$ cat src/rtl/dlfloat_operand_loader.sv
`default_nettype none
// ============================================================================
// dlfloat_operand_loader: pairs DLFloat16 words into sanitised A/B operands
// and queues them in a small FIFO for the MAC.
// Rev 1.0
// ============================================================================
module dlfloat_operand_loader #(
  parameter int DEPTH = 2
) (
  input  logic        clk,
  input  logic        rst,
  input  logic        in_valid,
  input  logic [15:0] in_word,
  output logic        in_ready,
  input  logic        flush,
  output logic        op_valid,
  input  logic        op_ready,
  output logic [15:0] op_a,
  output logic [15:0] op_b,
  output logic [3:0]  op_flags,
  output logic [7:0]  pair_count
);

  localparam int PTR_W = $clog2(DEPTH);
  localparam int CNT_W = $clog2(DEPTH + 1);
  localparam logic [CNT_W-1:0] FULL_COUNT = CNT_W'(DEPTH);

  typedef enum logic [0:0] {
    WAIT_A = 1'b0,
    WAIT_B = 1'b1
  } state_t;

  state_t             state_q, state_d;
  logic [15:0]        a_q, a_d;
  logic [1:0]         a_flags_q, a_flags_d;
  logic [35:0]        mem_q [DEPTH];
  logic [35:0]        mem_d [DEPTH];
  logic [PTR_W-1:0]   wr_ptr_q, wr_ptr_d;
  logic [PTR_W-1:0]   rd_ptr_q, rd_ptr_d;
  logic [CNT_W-1:0]   count_q, count_d;
  logic [7:0]         pair_count_q, pair_count_d;

  logic [17:0]        w_san;
  logic               w_full;
  logic               w_accept;
  logic               w_push;
  logic               w_pop;

  // Returns {word, zero_flag, special_flag}; subnormals flush to signed zero.
  function automatic logic [17:0] sanitise(input logic [15:0] w);
    case (w[14:9])
      6'd0:    return {w[15], 15'h0000, 2'b10};
      6'd63:   return {w[15], 15'h7FFF, 2'b01};
      default: return {w, 2'b00};
    endcase
  endfunction

  always_comb begin
    state_d      = state_q;
    a_d          = a_q;
    a_flags_d    = a_flags_q;
    mem_d        = mem_q;
    wr_ptr_d     = wr_ptr_q;
    rd_ptr_d     = rd_ptr_q;
    count_d      = count_q;
    pair_count_d = pair_count_q;
    w_push       = 1'b0;

    w_san    = sanitise(in_word);
    w_full   = (count_q == FULL_COUNT);
    in_ready = !((state_q == WAIT_B) && w_full);
    op_valid = (count_q != '0);
    w_accept = in_valid && in_ready;
    w_pop    = op_valid && op_ready;

    // A flush coinciding with an accepted word restarts the pair with that word.
    if (w_accept) begin
      if ((state_q == WAIT_A) || flush) begin
        a_d       = w_san[17:2];
        a_flags_d = w_san[1:0];
        state_d   = WAIT_B;
      end else begin
        w_push  = 1'b1;
        state_d = WAIT_A;
      end
    end else if (flush) begin
      state_d = WAIT_A;
    end

    if (w_push) begin
      mem_d[wr_ptr_q] = {a_q, w_san[17:2], a_flags_q, w_san[1:0]};
      wr_ptr_d        = wr_ptr_q + 1'b1;
    end

    if (w_pop) begin
      rd_ptr_d     = rd_ptr_q + 1'b1;
      pair_count_d = pair_count_q + 8'd1;
    end

    case ({w_push, w_pop})
      2'b10:   count_d = count_q + 1'b1;
      2'b01:   count_d = count_q - 1'b1;
      default: count_d = count_q;
    endcase
  end

  always_ff @(posedge clk) begin
    if (rst) begin
      state_q      <= WAIT_A;
      a_q          <= '0;
      a_flags_q    <= '0;
      mem_q        <= '{default: '0};
      wr_ptr_q     <= '0;
      rd_ptr_q     <= '0;
      count_q      <= '0;
      pair_count_q <= '0;
    end else begin
      state_q      <= state_d;
      a_q          <= a_d;
      a_flags_q    <= a_flags_d;
      mem_q        <= mem_d;
      wr_ptr_q     <= wr_ptr_d;
      rd_ptr_q     <= rd_ptr_d;
      count_q      <= count_d;
      pair_count_q <= pair_count_d;
    end
  end

  assign op_a       = mem_q[rd_ptr_q][35:20];
  assign op_b       = mem_q[rd_ptr_q][19:4];
  assign op_flags   = mem_q[rd_ptr_q][3:0];
  assign pair_count = pair_count_q;

endmodule
`default_nettype wire

$ cat config.mk
export PLATFORM = asap7
export DESIGN_NAME = dlfloat_operand_loader
export DESIGN_NICKNAME = d
export VERILOG_FILES = /design/src/rtl/dlfloat_operand_loader.sv
export SDC_FILE = /design/constraint.sdc
export NUM_CORES = 1
export LEC_CHECK = 0
export ABC_AREA = 1
export BUFFER_PORTS_ARGS = -buffer_cell BUFx2_ASAP7_75t_R
export CORE_MARGIN = 1.5
export CORE_UTILIZATION = 30
export CORNER = TC
export CTS_CLUSTER_SIZE = 20
export DETAILED_ROUTE_END_ITERATION = 10
export GPL_ROUTABILITY_DRIVEN = 0
export HOLD_SLACK_MARGIN = 12.0
export SLEW_MARGIN = 15
export SYNTH_ARGS = -nofsm -noshare
export SYNTH_HDL_FRONTEND = slang
export SYNTH_SLANG_ARGS = --single-unit
export TNS_END_PERCENT = 5
$ cat constraint.sdc
# times in ps, capacitances in fF
create_clock -name clk -period 280 [get_ports clk]
set_input_delay 0 -clock clk [delete_from_list [all_inputs] [get_ports clk]]
set_output_delay 0 -clock clk [all_outputs]
set_load 0.5 [all_outputs]
==> summary.txt <==
Worst setup path
  • Cell Chain, Critical Path: NOR2x2, AOI21x1, NAND2x1, BUFx6f, AO21x1, AOI21x1, BUFx2
  • Slowest stage delay, CP: 72 ps
  • Worst EP required: approximately 330 ps
  • Crit Path Category: register to register
  • CP most frequent cell: AOI21x1
  • CP Data Arrival Time: around 330 ps
  • Crit end category: register
  • Critical Path Source: state_q$_SDFFE_PP0P_
  • Worst Reg-to-Reg Cells: 7
  • CP bufs+invs: 2
  • Top delay family on crit path: compound AO/OA/AOI/OAI gates
  • Reg2reg start: state_q$_SDFFE_PP0P_
  • Slowest CP cell: DFFHQNx1
  • Instance count on the critical path: 7
  • Flop-to-flop setup slack: between 3 and 4 ps
  • Max FO, Critical Path: 12
  • Critical path launch point type: register
  • RR Endpoint: a_q[13]$_SDFFE_PP0P_
  • CP Capture Point: a_q[13]$_SDFFE_PP0P_

Cells and area
  • Diode count: 0
  • P&R area growth vs syn: 18.7%
  • Fraction of layout cells with a size suffix above 1: 0.245
  • Fin area: 93.0 sq um
  • Final Core Density: 0.362
  • FILL cells: roughly 1300
  • Post-route insts no fill: 911
  • Nets: 809

Timing
  • Slew margin rel.: 0.490
  • Worst Skew: about 6.7 ps
  • RSZ-0062 raised after global routing: true
  • Final Cycle Share: 0.987
  • Worst slew pin tran: 163 ps
  • Slew Viols, Final: 0
  • FMAX: 3620 MHz
  • Minimum clock period: roughly 280 ps
  • Setup TNS: 0 ps
  • Fin Hold WS: roughly 17 ps
  • Final Hold Violating Endpoints: 0
  • Final Setup Violations: 0
  • Final WS setup: 3.54 ps

Synthesis
  • Syn Nets: a little under 700
  • Adder-Cell Fraction of Synth Area: 0
  • Register bit count reported by yosys: 103
  • Synthesized netlist cell count: 658
  • Syn_area_per_cell: 0.119 sq um
  • YS warnings: 1
  • Synth area leaders: DFFHQNx1 38%, AO21x1 12%, NOR2x1 11%, AOI21x1 11%, NAND2x1 7.5%
  • Post-synth cell types: 23
  • Synth async-reset ratio: 0
  • Simple logic cell fraction of the synthesized area: 0.223
  • Top FF cell, synth: DFFHQNx1
  • Compound-cell area share of the yosys netlist: 0.289
  • Seq/Total Area, Yosys: 0.383
  • Syn Std Cell Area: 78.3 sq um
  • Post-synth top area share: 0.383
  • XOR/XNOR Fraction of Synth Area: 0.00205
  • Cell with the most instances after synthesis: AO21x1
  • Synth cell count leaders: 107 x AO21x1, 103 x DFFHQNx1, 102 x NOR2x1
  • Largest family of logic cells by synthesized area: compound AO/OA/AOI/OAI gates
  • Dominant cell type by area after synthesis: DFFHQNx1

Route
  • ANT nets after route: 0
  • Number of vias per cell: 6.19
  • Wire per inst: 1.78 microns
  • DR iter-0 viols: 139
  • Via Count: about 5600
  • Residual DRC count: 0
  • M4 routed WL: 103 microns
  • Drt total wl: ~1.6 mm
  • DR WL M3: roughly 750 microns
  • 1st-pass router iterations: 2
  • M2 Routed Length: 732 microns

Power and ir drop
  • Leakage power total: 84.0 nW
  • Max VDD drop: 3.15 mV
  • Design Power: 0.888 mW
  • Power per cell area: between 9000 and 10000 mW/mm^2

Placed design
  • DP Worst Slack: about 13 ps
  • Placed Cells: 819
  • DP HPWL: 1.10 mm
  • IO buf count: 66
  • DP Area: 85.4 sq um

Worst hold path
  • Hold WC Path Type: primary input to register
  • Hold depth: 6

Global routing
  • M2 global-route usage: 0.131
  • First-pass GRT wire length: 2.58 mm
  • Global-route M4 utilization: 0.0181
  • GR Util All Layers: 0.0541
  • Remaining Overflow, GRT: 0
  • GR peak layer: M2
  • Number of global-route vias before repair: 5232
  • Largest net degree at the start of global routing: 75
  • Routing usage on M3: 0.103

Clock network
  • H-Tree Level Count: 3
  • Clk buf depth: 2
  • Clock Latency Late Sink: 69 ps
  • Root buffer cell: BUFx4
  • CTS tree: done
  • CTS Sinks: 103
  • Clock-pin slew on the worst setup and hold paths: 32 ps
  • TritonCTS Buffers: 9

Flow run
  • Maxcap violations: 0

Outcome
  • Status: finished clean

Die
  • Die span in x: 19.2 microns
  • Starting Density: 0.305
  • # IOs: 67
  • CORE AREA: 257 sq um
  • Die Ht: ~19 microns
  • Num rows: between 50 and 60
  • Die area: ~370 sq um
-- logic make-up after synthesis --
| logic type | count (synthesis) |
|---|---|
| buf+inv | 144 |
| compound gates | 220 |
| xor+xnor | 1 |
| flops | 103 |
| simple gates | 190 |
-- worst min path at each step --
| stage | start | to | slack [ps] |
|---|---|---|---|
| final | in_word[13] | mem_q[53]$_SDFFE_PP0P_ | 17 |
| after global placement | in_word[15] | a_q[15]$_SDFFE_PP0P_ | 34 |
| after detailed placement | in_word[15] | a_q[15]$_SDFFE_PP0P_ | 34 |
| after global routing | in_word[13] | mem_q[17]$_SDFFE_PP0P_ | 15 |
| after floorplan | in_word[10] | a_q[10]$_SDFFE_PP0P_ | 5 |
| after CTS | in_word[13] | mem_q[53]$_SDFFE_PP0P_ | 16 |
-- registers in the layout, indices dropped and copies added (netlist names) --
name        count
wr_ptr_q        1
a_q            16
rd_ptr_q        1
mem_q          72
a_flags_q       2
state_q         1
pair_count      8
count_q         2
-- cell usage in the layout, fill, tap and decap left out, drive strengths merged --
cell,n
XOR2,1
OR2,1
AO21,107
INV,104
AND2,1
AOI21,71
NAND3,6
NOR3,2
AOI211,1
NAND2,68
AND3,7
OAI21,36
AOI221,1
DFFHQN,103
NOR2,105
BUF,175
OA21,4
-- tightest hold or removal path, cell delays in order --
cell	delay [ps]
BUFx2	15
BUFx2	18
BUFx2	20
BUFx2	24
NAND2x1	15
AOI21x1	11
-- layout make-up --
| class | instances | area [sq um] | area share |
|---|---|---|---|
| flip-flops and latches | 103 | 30.0 | 0.323 |
| multi-input cells | 411 | 40.2 | 0.433 |
| clock buffers | 12 | 1.55 | 0.0166 |
| repair buffers | 163 | 12.9 | 0.139 |
| inverters | 100 | 4.45 | 0.0478 |
| well taps | 118 | 3.44 | 0.0370 |
| clock inverters | 4 | 0.408 | 0.00439 |
-- where the power goes --
group,internal [mW],switching [mW]
combinational,0.0610,0.0972
sequential,0.452,0.00871
clock,0.113,0.157
total,0.625,0.263
-- layer usage --
metal / up-vias / part of all wire
M2: 3075 / 0.45
M1: 2331 / -
M3: 191 / 0.46
M5: 0 / 0.022
M7: - / 0
M4: 42 / 0.063
M6: 0 / 0
-- timing repair --
item	4_1_cts	5_1_grt
endpoints found under the setup margin	31	57
pin swaps	0	1
setup buffers	0	1
hold buffers	75	0
gates resized for setup	2	2
hold endpoints to repair	103	0
(Power assumes the default switching activity.)
